===== src/rtl/pid_sequencer_if.sv =====
// -----------------------------------------------------------------------------
// pid_sequencer_if
// Bundles the control-loop signals of pid_sequencer:
//   enable       loop run request (0 = stopped)
//   sp_valid     setpoint offer from the UART receive path
//   sp_data      setpoint velocity (unsigned, 9 bits)
//   sp_ready     setpoint accept; transfer when sp_valid && sp_ready
//   pid_in_vel   velocity operand driven to the PID datapath
//   pid_out_vel  PID datapath result (unsigned, 9 bits)
//   duty         commanded duty to the PWM/commutation stage
//   duty_valid   one-cycle pulse marking a new duty value
//   busy         sequencer not idle
//   overrun      sticky: sample tick arrived during a running sequence
// Modports: slave = sequencer side, master = environment side.
// -----------------------------------------------------------------------------
interface pid_sequencer_if;
    logic       enable;
    logic       sp_valid;
    logic [8:0] sp_data;
    logic       sp_ready;
    logic [8:0] pid_in_vel;
    logic [8:0] pid_out_vel;
    logic [8:0] duty;
    logic       duty_valid;
    logic       busy;
    logic       overrun;

    modport slave (
        input  enable, sp_valid, sp_data, pid_out_vel,
        output sp_ready, pid_in_vel, duty, duty_valid, busy, overrun
    );

    modport master (
        output enable, sp_valid, sp_data, pid_out_vel,
        input  sp_ready, pid_in_vel, duty, duty_valid, busy, overrun
    );
endinterface


===== src/rtl/pid_sequencer.sv =====
// -----------------------------------------------------------------------------
// pid_sequencer
// Sequences one PID control update every SAMPLE_DIV clocks:
// IDLE -> LOAD -> WAIT (PID_LAT-1 cycles) -> CAPTURE -> APPLY -> IDLE.
// Ports:
//   clk    system clock, rising edge
//   rst_n  asynchronous active-low reset
//   bus    pid_sequencer_if.slave (setpoint handshake, PID operand/result,
//          duty outputs and status flags)
// Build option: define PID_SEQ_SLEW_LIMIT_EN to limit the duty change per
// update to SLEW_STEP; without it APPLY copies the PID result to duty.
// All outputs are driven from registers.
// -----------------------------------------------------------------------------
module pid_sequencer #(
    parameter int SAMPLE_DIV = 1000,
    parameter int PID_LAT    = 2,
    parameter int SLEW_STEP  = 8
) (
    input  logic                  clk,
    input  logic                  rst_n,
    pid_sequencer_if.slave        bus
);

    localparam int CNT_W     = (SAMPLE_DIV > 2) ? $clog2(SAMPLE_DIV) : 1;
    localparam int WAIT_W    = (PID_LAT > 2) ? $clog2(PID_LAT - 1) : 1;
    localparam int WAIT_LAST = (PID_LAT >= 2) ? (PID_LAT - 2) : 0;

    // Parameter legality, caught at elaboration.
    if (SAMPLE_DIV < PID_LAT + 4) begin : g_bad_sample_div
        $error("pid_sequencer: SAMPLE_DIV must be at least PID_LAT+4");
    end
    if (PID_LAT < 1) begin : g_bad_pid_lat
        $error("pid_sequencer: PID_LAT must be at least 1");
    end
    if (SLEW_STEP < 1 || SLEW_STEP > 511) begin : g_bad_slew_step
        $error("pid_sequencer: SLEW_STEP must be in 1..511");
    end

    typedef enum logic [2:0] {
        IDLE    = 3'd0,
        LOAD    = 3'd1,
        WAIT    = 3'd2,
        CAPTURE = 3'd3,
        APPLY   = 3'd4
    } state_t;

    state_t              state_r;
    state_t              state_s;
    logic [CNT_W-1:0]    cnt_r;
    logic [WAIT_W-1:0]   wait_cnt_r;
    logic                tick_s;
    logic [8:0]          sp_reg_r;
    logic [8:0]          pid_in_vel_r;
    logic [8:0]          cap_reg_r;
    logic [8:0]          duty_r;
    logic                duty_valid_r;
    logic                busy_r;
    logic                overrun_r;
    logic                sp_ready_r;

`ifdef PID_SEQ_SLEW_LIMIT_EN
    // Move duty toward the PID result by at most SLEW_STEP; 10-bit sums
    // keep the comparisons free of wrap-around.
    function automatic logic [8:0] apply_duty(input logic [8:0] cur, input logic [8:0] cap);
        logic [9:0] up_s;
        logic [9:0] cap_up_s;
        logic [8:0] res_s;
        up_s     = {1'b0, cur} + 10'(SLEW_STEP);
        cap_up_s = {1'b0, cap} + 10'(SLEW_STEP);
        if ({1'b0, cap} > up_s) begin
            res_s = (up_s > 10'd511) ? 9'd511 : up_s[8:0];
        end else if (cap_up_s < {1'b0, cur}) begin
            // cap+STEP < cur implies cur > STEP, so this cannot go below 0.
            res_s = cur - 9'(SLEW_STEP);
        end else begin
            res_s = cap;
        end
        return res_s;
    endfunction
`else
    // Unlimited: the PID result becomes the new duty directly.
    function automatic logic [8:0] apply_duty(input logic [8:0] cur, input logic [8:0] cap);
        logic [8:0] unused_cur_s;
        unused_cur_s = cur;
        return cap;
    endfunction
`endif

    assign tick_s = bus.enable && (cnt_r == CNT_W'(SAMPLE_DIV - 1));

    // Sample divider: free-runs while enabled, parked at 0 when stopped.
    always_ff @(posedge clk or negedge rst_n) begin
        if (!rst_n) begin
            cnt_r <= {CNT_W{1'b0}};
        end else if (!bus.enable) begin
            cnt_r <= {CNT_W{1'b0}};
        end else if (cnt_r == CNT_W'(SAMPLE_DIV - 1)) begin
            cnt_r <= {CNT_W{1'b0}};
        end else begin
            cnt_r <= cnt_r + CNT_W'(1);
        end
    end

    // Next-state logic; dropping enable aborts any sequence back to IDLE.
    always_comb begin
        state_s = state_r;
        if (!bus.enable) begin
            state_s = IDLE;
        end else begin
            case (state_r)
                IDLE: begin
                    if (tick_s) begin
                        state_s = LOAD;
                    end else begin
                        state_s = IDLE;
                    end
                end
                LOAD: begin
                    // A one-cycle PID latency has no WAIT phase at all.
                    if (PID_LAT == 1) begin
                        state_s = CAPTURE;
                    end else begin
                        state_s = WAIT;
                    end
                end
                WAIT: begin
                    if (wait_cnt_r == WAIT_W'(WAIT_LAST)) begin
                        state_s = CAPTURE;
                    end else begin
                        state_s = WAIT;
                    end
                end
                CAPTURE: state_s = APPLY;
                APPLY:   state_s = IDLE;
                default: state_s = IDLE;
            endcase
        end
    end

    // State register and WAIT-phase cycle counter.
    always_ff @(posedge clk or negedge rst_n) begin
        if (!rst_n) begin
            state_r    <= IDLE;
            wait_cnt_r <= {WAIT_W{1'b0}};
        end else begin
            state_r    <= state_s;
            wait_cnt_r <= (state_r == WAIT) ? (wait_cnt_r + WAIT_W'(1)) : {WAIT_W{1'b0}};
        end
    end

    // Datapath and status registers. Each register loads on the edge that
    // enters its state, so the operand appears on the edge after the tick.
    always_ff @(posedge clk or negedge rst_n) begin
        if (!rst_n) begin
            sp_reg_r     <= 9'd0;
            pid_in_vel_r <= 9'd0;
            cap_reg_r    <= 9'd0;
            duty_r       <= 9'd0;
            duty_valid_r <= 1'b0;
            busy_r       <= 1'b0;
            overrun_r    <= 1'b0;
            sp_ready_r   <= 1'b1;
        end else begin
            if (bus.sp_valid && sp_ready_r) begin
                sp_reg_r <= bus.sp_data;
            end
            sp_ready_r   <= (state_s != LOAD);
            busy_r       <= (state_s != IDLE);
            duty_valid_r <= (state_s == APPLY);
            if ((state_r == IDLE) && (state_s == LOAD)) begin
                pid_in_vel_r <= sp_reg_r;
            end
            if (state_s == CAPTURE) begin
                cap_reg_r <= bus.pid_out_vel;
            end
            if (!bus.enable) begin
                duty_r    <= 9'd0;
                overrun_r <= 1'b0;
            end else begin
                if (state_s == APPLY) begin
                    duty_r <= apply_duty(duty_r, cap_reg_r);
                end
                // A tick outside IDLE is dropped; only the flag records it.
                if (tick_s && (state_r != IDLE)) begin
                    overrun_r <= 1'b1;
                end
            end
        end
    end

    assign bus.sp_ready   = sp_ready_r;
    assign bus.pid_in_vel = pid_in_vel_r;
    assign bus.duty       = duty_r;
    assign bus.duty_valid = duty_valid_r;
    assign bus.busy       = busy_r;
    assign bus.overrun    = overrun_r;

endmodule


===== src/flat_wrapper.sv =====
// flat-port wrapper written by rule: the top's interface ports become plain ports
module pid_sequencer_flat 
#(
    parameter int SAMPLE_DIV = 1000,
    parameter int PID_LAT    = 2,
    parameter int SLEW_STEP  = 8
)
  (clk, rst_n, bus_enable, bus_sp_valid, bus_sp_data, bus_pid_out_vel, bus_sp_ready, bus_pid_in_vel, bus_duty, bus_duty_valid, bus_busy, bus_overrun);
  pid_sequencer_if bus_i ();
  input  logic clk;
  input  logic rst_n;
  input wire logic [$bits(bus_i.enable)-1:0] bus_enable;
  input wire logic [$bits(bus_i.sp_valid)-1:0] bus_sp_valid;
  input wire logic [$bits(bus_i.sp_data)-1:0] bus_sp_data;
  input wire logic [$bits(bus_i.pid_out_vel)-1:0] bus_pid_out_vel;
  output wire logic [$bits(bus_i.sp_ready)-1:0] bus_sp_ready;
  output wire logic [$bits(bus_i.pid_in_vel)-1:0] bus_pid_in_vel;
  output wire logic [$bits(bus_i.duty)-1:0] bus_duty;
  output wire logic [$bits(bus_i.duty_valid)-1:0] bus_duty_valid;
  output wire logic [$bits(bus_i.busy)-1:0] bus_busy;
  output wire logic [$bits(bus_i.overrun)-1:0] bus_overrun;
  assign bus_i.enable = bus_enable;
  assign bus_i.sp_valid = bus_sp_valid;
  assign bus_i.sp_data = bus_sp_data;
  assign bus_i.pid_out_vel = bus_pid_out_vel;
  assign bus_sp_ready = bus_i.sp_ready;
  assign bus_pid_in_vel = bus_i.pid_in_vel;
  assign bus_duty = bus_i.duty;
  assign bus_duty_valid = bus_i.duty_valid;
  assign bus_busy = bus_i.busy;
  assign bus_overrun = bus_i.overrun;
  pid_sequencer #(.SAMPLE_DIV(SAMPLE_DIV), .PID_LAT(PID_LAT), .SLEW_STEP(SLEW_STEP)) u_core (.clk(clk), .rst_n(rst_n), .bus(bus_i));
endmodule

===== config.mk =====
export PLATFORM = ihp-sg13g2
export DESIGN_NAME = pid_sequencer_flat
export DESIGN_NICKNAME = d
export VERILOG_FILES = /design/src/rtl/pid_sequencer_if.sv /design/src/rtl/pid_sequencer.sv /design/src/flat_wrapper.sv
export SDC_FILE = /design/constraint.sdc
export NUM_CORES = 1
export LEC_CHECK = 0
export BUFFER_PORTS_ARGS = -buffer_cell sg13g2_buf_2
export CELL_PAD_IN_SITES_DETAIL_PLACEMENT = 2
export CELL_PAD_IN_SITES_GLOBAL_PLACEMENT = 2
export CORE_MARGIN = 20
export CORE_UTILIZATION = 35
export CTS_CLUSTER_DIAMETER = 100
export DETAILED_ROUTE_END_ITERATION = 8
export PLACE_DENSITY_LB_ADDON = 0.1
export SETUP_SLACK_MARGIN = 0.1
export SYNTH_ARGS = -nofsm -noshare
export SYNTH_HDL_FRONTEND = slang
export SYNTH_SLANG_ARGS = --single-unit
export TNS_END_PERCENT = 1

===== constraint.sdc =====
create_clock -name clk -period 0.95 [get_ports clk]
set_input_delay 0.095 -clock clk [delete_from_list [all_inputs] [get_ports clk]]
set_output_delay 0.095 -clock clk [all_outputs]
set_load 0.05 [all_outputs]

==> reports/metrics.cfg, run 1 <==
[routing]
wl_per_cell_um = 28.6
viasPerCell = 5.59
drtIter0Drc = 66
antenna_left = 0
drcViolationCount = 0
dr_total_vias = 1544
drt_wl_total_um = 7900
dr.pass1.iters = 4

[setup_path]
critPathLaunchType = flip-flop
crit_top_cell = buf_1
reg2reg_depth = 7
reg2reg_from = u_core.cnt_r[6]
worstPathArrival_ns = 1.25
crit_path_top_delay_cell = dfrbpq_2
reg2reg_slack_ns = -0.17
end_kind = flip-flop
r2r_end = u_core.bus.pid_in_vel[5]
slowest_delay_ns = 0.20
worstPathRequired_ns = 1.07
crit_path_max_fanout = 3
crit_path_cell_trace = nand4_1, nor4_2, nand3_1, buf_4, buf_1, buf_1, mux2_1
criticalPathCategory = reg2reg

[sta]
drv_fanout = 0
drv_slew = 0
fmax_mhz = 891
setup_viol = 17
setup_ws_ns = -0.173
worst_slew_pin_slew_ns = 0.225
fin_crit_ns = 1.12
min_period_over_period_pct = 118
slew_headroom_pct = 91.0
fin_hold_ws_ns = 0.0440
skew_ns = 0.00361
rsz0062_at_grt = yes
hold_viol = 0

[floorplanning]
rows = 27
die_area_um2 = 21200
io_pins = 44
taps = 0
die_w_um = 146
initial_utilization_pct = 36.4
chipHeight_um = 146
coreArea_um2 = 10700

[power_and_ir_drop]
p_per_area_nw_per_um2 = 852
peakVddDrop_mv = 9.58
p_leak_nw = 381

[logic_synthesis]
ys_ff_latch = 53
synth_cell_types = 22
syn_avg_cell_area_um2 = 22.9
syn_inst = 171
synth_nets = 193
synth_area_um2 = 3910
ys.warnings.count = 1
synth-seq-area-share_pct = 66.4

[grt]
grt_pass1_vias = 1780
grt_pass1_wl_um = 12200
antenna_found_initial = 0
overflow = 0
grt_usage_pct = 5.30
grt_start_max_net_pins = 9

[final_layout]
area_growth_pct = 27.4
final_area_um2 = 4980
finalNetCount = 295
n_antenna_cell = 0
final_cells = 276
drive_above_1_share_pct = 30.4

[min_path]
worstHoldStart = bus_pid_out_vel[4]
worstHoldEndpoint = u_core.cap_reg_r[4]
worst_hold_path_type = in2reg
holdPathStages = 2

[clock_network]
clock_path_buffers = 2
htreeDepth = 3
cts_tree = done
path_clk_slew_ns = 0.05
hold_buffers = 0
clock_sinks = 53
cts_buffers = 9
clk_latency_ns = 0.24
root_buffer = buf_4

[place]
port_buffers = 43
pre_cts_ws_ns = -0.195
dp_hpwl_um = 5960
gp_congestion = 0.517
place_inst = 251
dpl_cell_area_um2 = 4590

[status]
failed_checks = setup timing
status = complete, but fails checks

[run]
drv_cap = 0

==> power breakdown <==
part | switching [mW] | internal, mW
clock network | 0.495 | 0.383
registers | 0.0393 | 3.14
logic | 0.0774 | 0.104
==> logic make-up (layout without fill, tap and decap cells) <==
| group | Yosys count | count (layout) | synth area share [%] |
|---|---|---|---|
| and+or+nand+nor | 57 | 57 | 12.3 |
| AOI/OAI and AO/OA | 11 | 11 | 2.55 |
| DFF | 53 | 53 | 66.4 |
| buffers and inverters | 13 | 118 | 2.46 |
| xor gates and xnor gates | 10 | 10 | 3.71 |
| muxes | 27 | 27 | 12.5 |
==> layout by cell type, fill, tap and decap left out, types with 3 or more instances in the layout <==
cell,instances
dfrbpq_1,47
buf_1,42
xnor2_1,8
buf_8,5
nor2_1,9
nand2_1,21
nand2b_1,3
and2_1,3
nor4_2,4
dfrbpq_2,6
inv_1,9
mux2_1,27
nand2_2,3
buf_2,50
o21ai_1,9
nor2b_1,3
buf_4,12
==> metal layers <==
| metal | global-route usage, % | routed length [um] | up-vias |
|---|---|---|---|
| Metal1 | - | - | 823 |
| Metal2 | 14.3 | 4700 | 717 |
| Metal3 | 7.67 | 3190 | 4 |
| Metal4 | 0 | 14 | 0 |
| Metal5 | 0 | 0 | - |
==> flip-flops by register name (all words and copies together), names as in the netlist <==
register	count
u_core.bus.sp_ready	1
u_core.bus.duty	9
u_core.bus.pid_in_vel	9
u_core.bus.overrun	1
u_core.cnt_r	10
u_core.sp_reg_r	9
u_core.bus.duty_valid	1
u_core.wait_cnt_r	1
u_core.state_r	2
u_core.bus.busy	1
u_core.cap_reg_r	9
==> worst max-delay path: cells and delay by family (launching register included) <==
family | cells | cell delay (ns)
buffers and inverters | 3 | 0.22
DFF | 1 | 0.20
muxes | 1 | 0.13
and+or+nand+nor | 3 | 0.46
==> cells in the mapped netlist <==
cell | instances | area [um^2]
a21oi_1 | 2 | 18.1
and2_1 | 3 | 27.2
and3_1 | 1 | 12.7
buf_1 | 3 | 21.8
buf_2 | 3 | 27.2
buf_4 | 1 | 14.5
dfrbpq_1 | 53 | 2600
inv_1 | 6 | 32.7
mux2_1 | 27 | 490
nand2_1 | 24 | 174
nand2b_1 | 4 | 36.3
nand3_1 | 2 | 18.1
nand4_1 | 2 | 21.8
nor2_1 | 10 | 72.6
nor2b_1 | 4 | 36.3
nor3_1 | 2 | 18.1
nor4_1 | 3 | 32.7
nor4_2 | 1 | 21.8
o21ai_1 | 9 | 81.6
or2_1 | 1 | 9.07
xnor2_1 | 8 | 116
xor2_1 | 2 | 29.0
==> layout make-up <==
cell class	instances	area, um^2
clock buffer	11	145
inverter	6	32.7
multi-input combinational	105	1270
sequential	53	2610
clock inverter	3	16.3
timing repair buffer	98	905
fill	677	5750
==> worst max-delay path by stage <==
| stage | start | end | cells past startpoint |
|---|---|---|---|
| CTS | u_core.cnt_r[2] | u_core.bus.pid_in_vel[5] | 7 |
| finish | u_core.cnt_r[6] | u_core.bus.pid_in_vel[5] | 7 |
| global placement | u_core.cnt_r[9] | u_core.bus.pid_in_vel[7] | 5 |
| global route | u_core.cnt_r[6] | u_core.bus.pid_in_vel[5] | 7 |
| floorplan | u_core.cnt_r[9] | u_core.bus.pid_in_vel[0] | 5 |
| detailed placement | u_core.cnt_r[9] | u_core.bus.pid_in_vel[6] | 5 |
==> per-stage QoR <==
step / power, mW / TNS, ns / util, %
6_report: 4.24 / -1.60 / 46.4
3_5_place_dp: 3.40 / -2.06 / 42.8
2_1_floorplan: 3.29 / -0.258 / -
4_1_cts: 4.27 / -1.57 / 45.7
5_1_grt: 4.38 / -3.39 / 46.4
3_3_place_gp: 3.39 / -0.982 / 42.8
==> timing repair <==
item,CTS,global route
resized for setup,11,12
pin swaps,5,4
setup buffers,10,1
endpoints found under the setup margin,38,38
(Power assumes the default switching activity.)
==> run 2: changes to the inputs <==
SKIP_CTS_REPAIR_TIMING = 1   (was unset)
==> run 2 against run 1 <==
- the flow still finishes with violations (setup timing)
- clock skew is 0.00060 ns higher
- final area is 1.7% lower
- die area stayed put
- maximum frequency is 1.8% higher
- critical path type unchanged
- total power is 0.14% lower
- hold slack better by 0.0017 ns
==> reports/metrics.cfg, run 2 (synthesized netlist as in run 1, its figures left out) <==
[sta]
rsz0062_at_grt = yes  ; unchanged
hold_viol = 0  ; unchanged
fin_hold_ws_ns = 0.0457  ; was 0.0440 ns
setup_viol = 12  ; was 17
drv_slew = 0  ; unchanged
slew_headroom_pct = 91.0  ; about the same
worst_slew_pin_slew_ns = 0.226  ; was 0.225 ns
skew_ns = 0.00421  ; was 0.00361 ns
setup_ws_ns = -0.152  ; was -0.173 ns
fin_crit_ns = 1.10  ; was 1.12 ns
fmax_mhz = 907  ; was 891 MHz
min_period_over_period_pct = 116  ; was 118%
setup_tns_ns = -1.40  ; was -1.60 ns
drv_fanout = 0  ; unchanged

[routing]
metal2Wirelength_um = 4520  ; was 4700 um
dr_wl_metal4_um = 46  ; was 14 um
drcViolationCount = 0  ; unchanged
drtIter0Drc = 70  ; was 66
wl_per_cell_um = 28.5  ; was 28.6 um
antenna_left = 0  ; unchanged
dr.pass1.iters = 4  ; unchanged
viasPerCell = 5.65  ; was 5.59
dr_total_vias = 1514  ; was 1544
drt_wl_total_um = 7650  ; was 7900 um
metal3RoutedLength_um = 3080  ; was 3190 um

[final_layout]
largest-register = u_core.cnt_r  ; unchanged
mostFrequentLayoutCells = buf_2 (51), dfrbpq_1 (47), buf_1 (34)  ; was buf_2 (50), dfrbpq_1 (47), buf_1 (42)
layout_commonest_cell = buf_2  ; unchanged
n_antenna_cell = 0  ; unchanged
area_growth_pct = 25.2  ; was 27.4%
drive_above_1_share_pct = 29.9  ; was 30.4%
finalNetCount = 287  ; was 295
largest_reg_flops = 10  ; unchanged
final_cells = 268  ; was 276
final_area_um2 = 4890  ; was 4980 um^2

[setup_path]
crit_path_cell_trace = nand3_1, nor4_2, nand3_1, buf_4, mux2_1  ; was nand4_1, nor4_2, nand3_1, buf_4, buf_1, buf_1, mux2_1
r2r_end = u_core.bus.pid_in_vel[6]  ; was u_core.bus.pid_in_vel[5]
criticalPathCategory = reg2reg  ; unchanged
worst-path-buf-inv = 1  ; was 3
crit_top_cell = nand3_1  ; was buf_1
critPathLaunchType = flip-flop  ; unchanged
slowest_delay_ns = 0.20  ; about the same
worstPathRequired_ns = 1.07  ; about the same
worstPathArrival_ns = 1.22  ; was 1.25 ns
crit_path_top_delay_cell = dfrbpq_2  ; unchanged
crit_family = simple AND/OR/NAND/NOR gates  ; unchanged
reg2reg_depth = 5  ; was 7
reg2reg_slack_ns = -0.15  ; was -0.17 ns
end_kind = flip-flop  ; unchanged
crit_path_max_fanout = 8  ; was 3
cp.depth = 5  ; was 7
reg2reg_from = u_core.cnt_r[0]  ; was u_core.cnt_r[6]

[floorplanning]
initial_utilization_pct = 36.4  ; unchanged
rows = 27  ; unchanged
chipHeight_um = 146  ; unchanged
io_pins = 44  ; unchanged
die_area_um2 = 21200  ; unchanged
taps = 0  ; unchanged
coreArea_um2 = 10700  ; unchanged
die_w_um = 146  ; unchanged

[min_path]
holdPathStages = 2  ; unchanged
worstHoldEndpoint = u_core.cap_reg_r[4]  ; unchanged
worstHoldStart = bus_pid_out_vel[4]  ; unchanged
worst_hold_path_type = in2reg  ; unchanged

[grt]
grt_pass1_vias = 1721  ; was 1780
grt_pass1_wl_um = 11800  ; was 12200 um
overflow = 0  ; unchanged
antenna_found_initial = 0  ; unchanged
grt_start_max_net_pins = 9  ; unchanged
grt_usage_pct = 5.11  ; was 5.30%

[place]
gp_congestion = 0.517  ; unchanged
port_buffers = 43  ; unchanged
dpl_cell_area_um2 = 4590  ; unchanged
dp_hpwl_um = 5960  ; unchanged
place_inst = 251  ; unchanged

[run]
drv_cap = 0  ; unchanged

[clock_network]
root_buffer = buf_4  ; unchanged
clk_latency_ns = 0.24  ; about the same
path_clk_slew_ns = 0.05  ; about the same
htreeDepth = 3  ; unchanged
clock_sinks = 53  ; unchanged
cts_buffers = 9  ; unchanged
clock_path_buffers = 2  ; unchanged
cts_tree = done  ; unchanged

[power_and_ir_drop]
p_per_area_nw_per_um2 = 865  ; was 852 nW/um^2
p_leak_nw = 383  ; was 381 nW
p_total_mw = 4.23  ; was 4.24 mW
peakVddDrop_mv = 9.59  ; was 9.58 mV

[status]
status = complete, but fails checks  ; unchanged
failed_checks = setup timing  ; unchanged

run 2: how the worst max path moves through the flow:
stage	from	end	slack (ns)
5_1_grt	u_core.cnt_r[6]	u_core.bus.pid_in_vel[6]	-0.26
3_5_place_dp	u_core.cnt_r[9]	u_core.bus.pid_in_vel[6]	-0.19
3_3_place_gp	u_core.cnt_r[9]	u_core.bus.pid_in_vel[7]	-0.11
2_1_floorplan	u_core.cnt_r[9]	u_core.bus.pid_in_vel[0]	-0.03
4_1_cts	u_core.cnt_r[9]	u_core.bus.pid_in_vel[6]	-0.22
6_report	u_core.cnt_r[0]	u_core.bus.pid_in_vel[6]	-0.15
run 2: per-layer routing:
metal,share of wire (%),GRT usage [%]
Metal5,0,0
Metal4,0.60,0
Metal3,40,7.55
Metal2,59,13.6
run 2: final cells by class:
cell class | count | area (um^2)
sequential | 53 | 2610
clock buffer | 11 | 145
multi-input combinational | 105 | 1260
clock inverter | 3 | 16.3
fill | 685 | 5840
inverter | 6 | 32.7
timing repair buffer | 90 | 833
run 2: power by group:
part	internal (mW)	total (mW)	switching (mW)
sequential	3.14	3.18	0.0386
clock	0.383	0.874	0.491
combinational	0.104	0.180	0.0765
total	3.63	4.23	0.606
run 2: stage by stage:
step	util, %	setup slack [ns]
final	45.6	-0.152
after global routing	45.6	-0.263
after CTS	44.3	-0.221
after detailed placement	42.8	-0.195
after global placement	42.8	-0.107
after floorplan	-	-0.0286
==> run 3: changes to the inputs <==
CORE_UTILIZATION = 41   (was 35)
MAX_ROUTING_LAYER = Metal4   (was unset)
clock period = 1.3 ns   (was 0.95 ns; I/O delays follow)
==> run 3 against run 2 <==
- the flow now finishes without violations
- flip-flop and latch count unchanged
- clock skew is 0.00078 ns lower
- critical path type unchanged
- non-clock buffer count down 20
- combinational power decreased by 35%
- global-route usage is 2.3 points higher
- first-iteration DRC count down 56%
==> reports/metrics.cfg, run 3 (synthesized netlist as in run 1, its figures left out) <==
[sta]
fin_hold_ws_ns = 0.0789  ; was 0.0457 ns
min_period_over_period_pct = 85.7  ; was 116%
setup_tns_ns = 0  ; was -1.40 ns
hold_viol = 0  ; unchanged
setup_viol = 0  ; was 12
rsz0062_at_grt = yes  ; unchanged
worst_slew_pin_slew_ns = 0.290  ; was 0.226 ns
fmax_mhz = 898  ; was 907 MHz
skew_ns = 0.00343  ; was 0.00421 ns
drv_slew = 0  ; unchanged
slew_headroom_pct = 88.4  ; was 91.0%
fin_crit_ns = 1.11  ; was 1.10 ns
drv_fanout = 0  ; unchanged

[final_layout]
n_antenna_cell = 0  ; unchanged
final_area_um2 = 4610  ; was 4890 um^2
multiInputGateArea_um2 = 1220  ; was 1260 um^2
largest_reg_flops = 10  ; unchanged
fin_util_pct = 50.1  ; was 45.6%
mostFrequentLayoutCells = buf_2 (49), dfrbpq_1 (48), mux2_1 (27)  ; was buf_2 (51), dfrbpq_1 (47), buf_1 (34)
layout_commonest_cell = buf_2  ; unchanged
drive_above_1_share_pct = 26.4  ; was 29.9%
finalNetCount = 267  ; was 287
n_fill_cell = 568  ; was 685
largest-register = u_core.cnt_r  ; unchanged
area.sequential_um2 = 2610  ; about the same
area_growth_pct = 18.1  ; was 25.2%

[setup_path]
reg2reg_from = u_core.state_r[1]  ; was u_core.cnt_r[0]
critPathLaunchType = flip-flop  ; unchanged
r2r_end = u_core.cap_reg_r[0]  ; was u_core.bus.pid_in_vel[6]
worstPathArrival_ns = 1.23  ; was 1.22 ns
criticalPathCategory = reg2reg  ; unchanged
reg2reg_depth = 5  ; unchanged
worstPathRequired_ns = 1.42  ; was 1.07 ns
crit_path_max_fanout = 8  ; unchanged
end_kind = flip-flop  ; unchanged
reg2reg_slack_ns = 0.19  ; was -0.15 ns

[clock_network]
root_buffer = buf_4  ; unchanged
clock_sinks = 53  ; unchanged
clock_path_buffers = 2  ; unchanged
path_clk_slew_ns = 0.05  ; about the same
htreeDepth = 3  ; unchanged
cts_tree = done  ; unchanged
clk_latency_ns = 0.24  ; about the same
cts_buffers = 9  ; unchanged

[min_path]
worstHoldStart = bus_pid_out_vel[8]  ; was bus_pid_out_vel[4]
holdPathStages = 2  ; unchanged
worstHoldEndpoint = u_core.cap_reg_r[8]  ; was u_core.cap_reg_r[4]
worst_hold_path_type = in2reg  ; unchanged

[routing]
drtIter0Drc = 31  ; was 70
dr_total_vias = 1400  ; was 1514
wl_per_cell_um = 28.7  ; was 28.5 um
drcViolationCount = 0  ; unchanged
metal3RoutedLength_um = 2870  ; was 3080 um
viasPerCell = 5.69  ; was 5.65
metal2Wirelength_um = 4170  ; was 4520 um
dr.pass1.iters = 2  ; was 4
dr_wl_metal4_um = 20  ; was 46 um
antenna_left = 0  ; unchanged
drt_wl_total_um = 7060  ; was 7650 um

[power_and_ir_drop]
p_leak_nw = 304  ; was 383 nW
p_per_area_nw_per_um2 = 661  ; was 865 nW/um^2
seqPwrFrac_pct = 76.3  ; was 75.1%
swShare_pct = 13.9  ; was 14.3%
switching_power_uw = 423  ; was 606 uW
clkPwrFrac_pct = 19.8  ; was 20.6%
combPwrFrac_pct = 3.9  ; was 4.3%
peakVddDrop_mv = 9.81  ; was 9.59 mV
p_int_mw = 2.63  ; was 3.63 mW

[grt]
antenna_found_initial = 0  ; unchanged
grt_usage_pct = 7.45  ; was 5.11%
grt_pass1_vias = 1607  ; was 1721
grt_pass1_wl_um = 11100  ; was 11800 um
grt_start_max_net_pins = 9  ; unchanged
overflow = 0  ; unchanged

[floorplanning]
taps = 0  ; unchanged
chipHeight_um = 138  ; was 146 um
die_w_um = 138  ; was 146 um
die_area_um2 = 18900  ; was 21200 um^2
initial_utilization_pct = 42.4  ; was 36.4%
coreArea_um2 = 9210  ; was 10700 um^2
io_pins = 44  ; unchanged
rows = 25  ; was 27

[run]
drv_cap = 0  ; unchanged

[place]
dpl_cell_area_um2 = 4380  ; was 4590 um^2
gp_congestion = 0.652  ; was 0.517
dp_hpwl_um = 5610  ; was 5960 um
port_buffers = 43  ; unchanged

[status]
status = finished, final reports clean  ; was complete, but fails checks

## run 3: final cells by class
cell class	count	area share [%]
Sequential cell	53	56.5
Clock inverter	3	0.354
Timing Repair Buffer	70	13.3
Clock buffer	9	2.83
Inverter	6	0.708
Multi-Input combinational cell	105	26.3
## run 3: worst max path at each step
stage | start | to
5_1_grt | u_core.cnt_r[8] | u_core.bus.pid_in_vel[1]
3_3_place_gp | u_core.cnt_r[6] | u_core.bus.pid_in_vel[5]
2_1_floorplan | u_core.cnt_r[0] | u_core.bus.pid_in_vel[0]
3_5_place_dp | u_core.cnt_r[0] | u_core.bus.pid_in_vel[1]
4_1_cts | u_core.cnt_r[0] | u_core.bus.pid_in_vel[1]
6_report | u_core.state_r[1] | u_core.cap_reg_r[0]
## run 3: power by group through the flow
stage	Sequential [mW]	Combinational, mW	Clock [mW]
after floorplan	2.35	0.0605	0
after global placement	2.35	0.113	0
after detailed placement	2.36	0.119	0
after CTS	2.33	0.120	0.628
after global routing	2.33	0.128	0.679
final	2.33	0.117	0.604
## run 3: worst max-delay path: stages, from the launching register on
cell      delay, ns
dfrbpq_1       0.22
inv_1          0.05
nor4_1         0.20
nand2_1        0.19
buf_2          0.19
mux2_1         0.16
## run 3: metrics by stage
step           instances  power [mW]  setup slack, ns
3_3_place_gp         225        2.47            0.151
2_1_floorplan        171        2.41            0.264
3_5_place_dp         225        2.48           0.0496
6_report             246        3.05            0.187
4_1_cts              237        3.08           0.0361
5_1_grt              246        3.14           0.0645
## run 3: routing by layer
| metal | track usage (%) | share of wire (%) | up-vias |
|---|---|---|---|
| Metal3 | 7.68 | 41 | 6 |
| Metal4 | 0 | 0.28 | 0 |
| Metal1 | - | - | 764 |
| Metal5 | - | 0 | - |
| Metal2 | 14.6 | 59 | 630 |
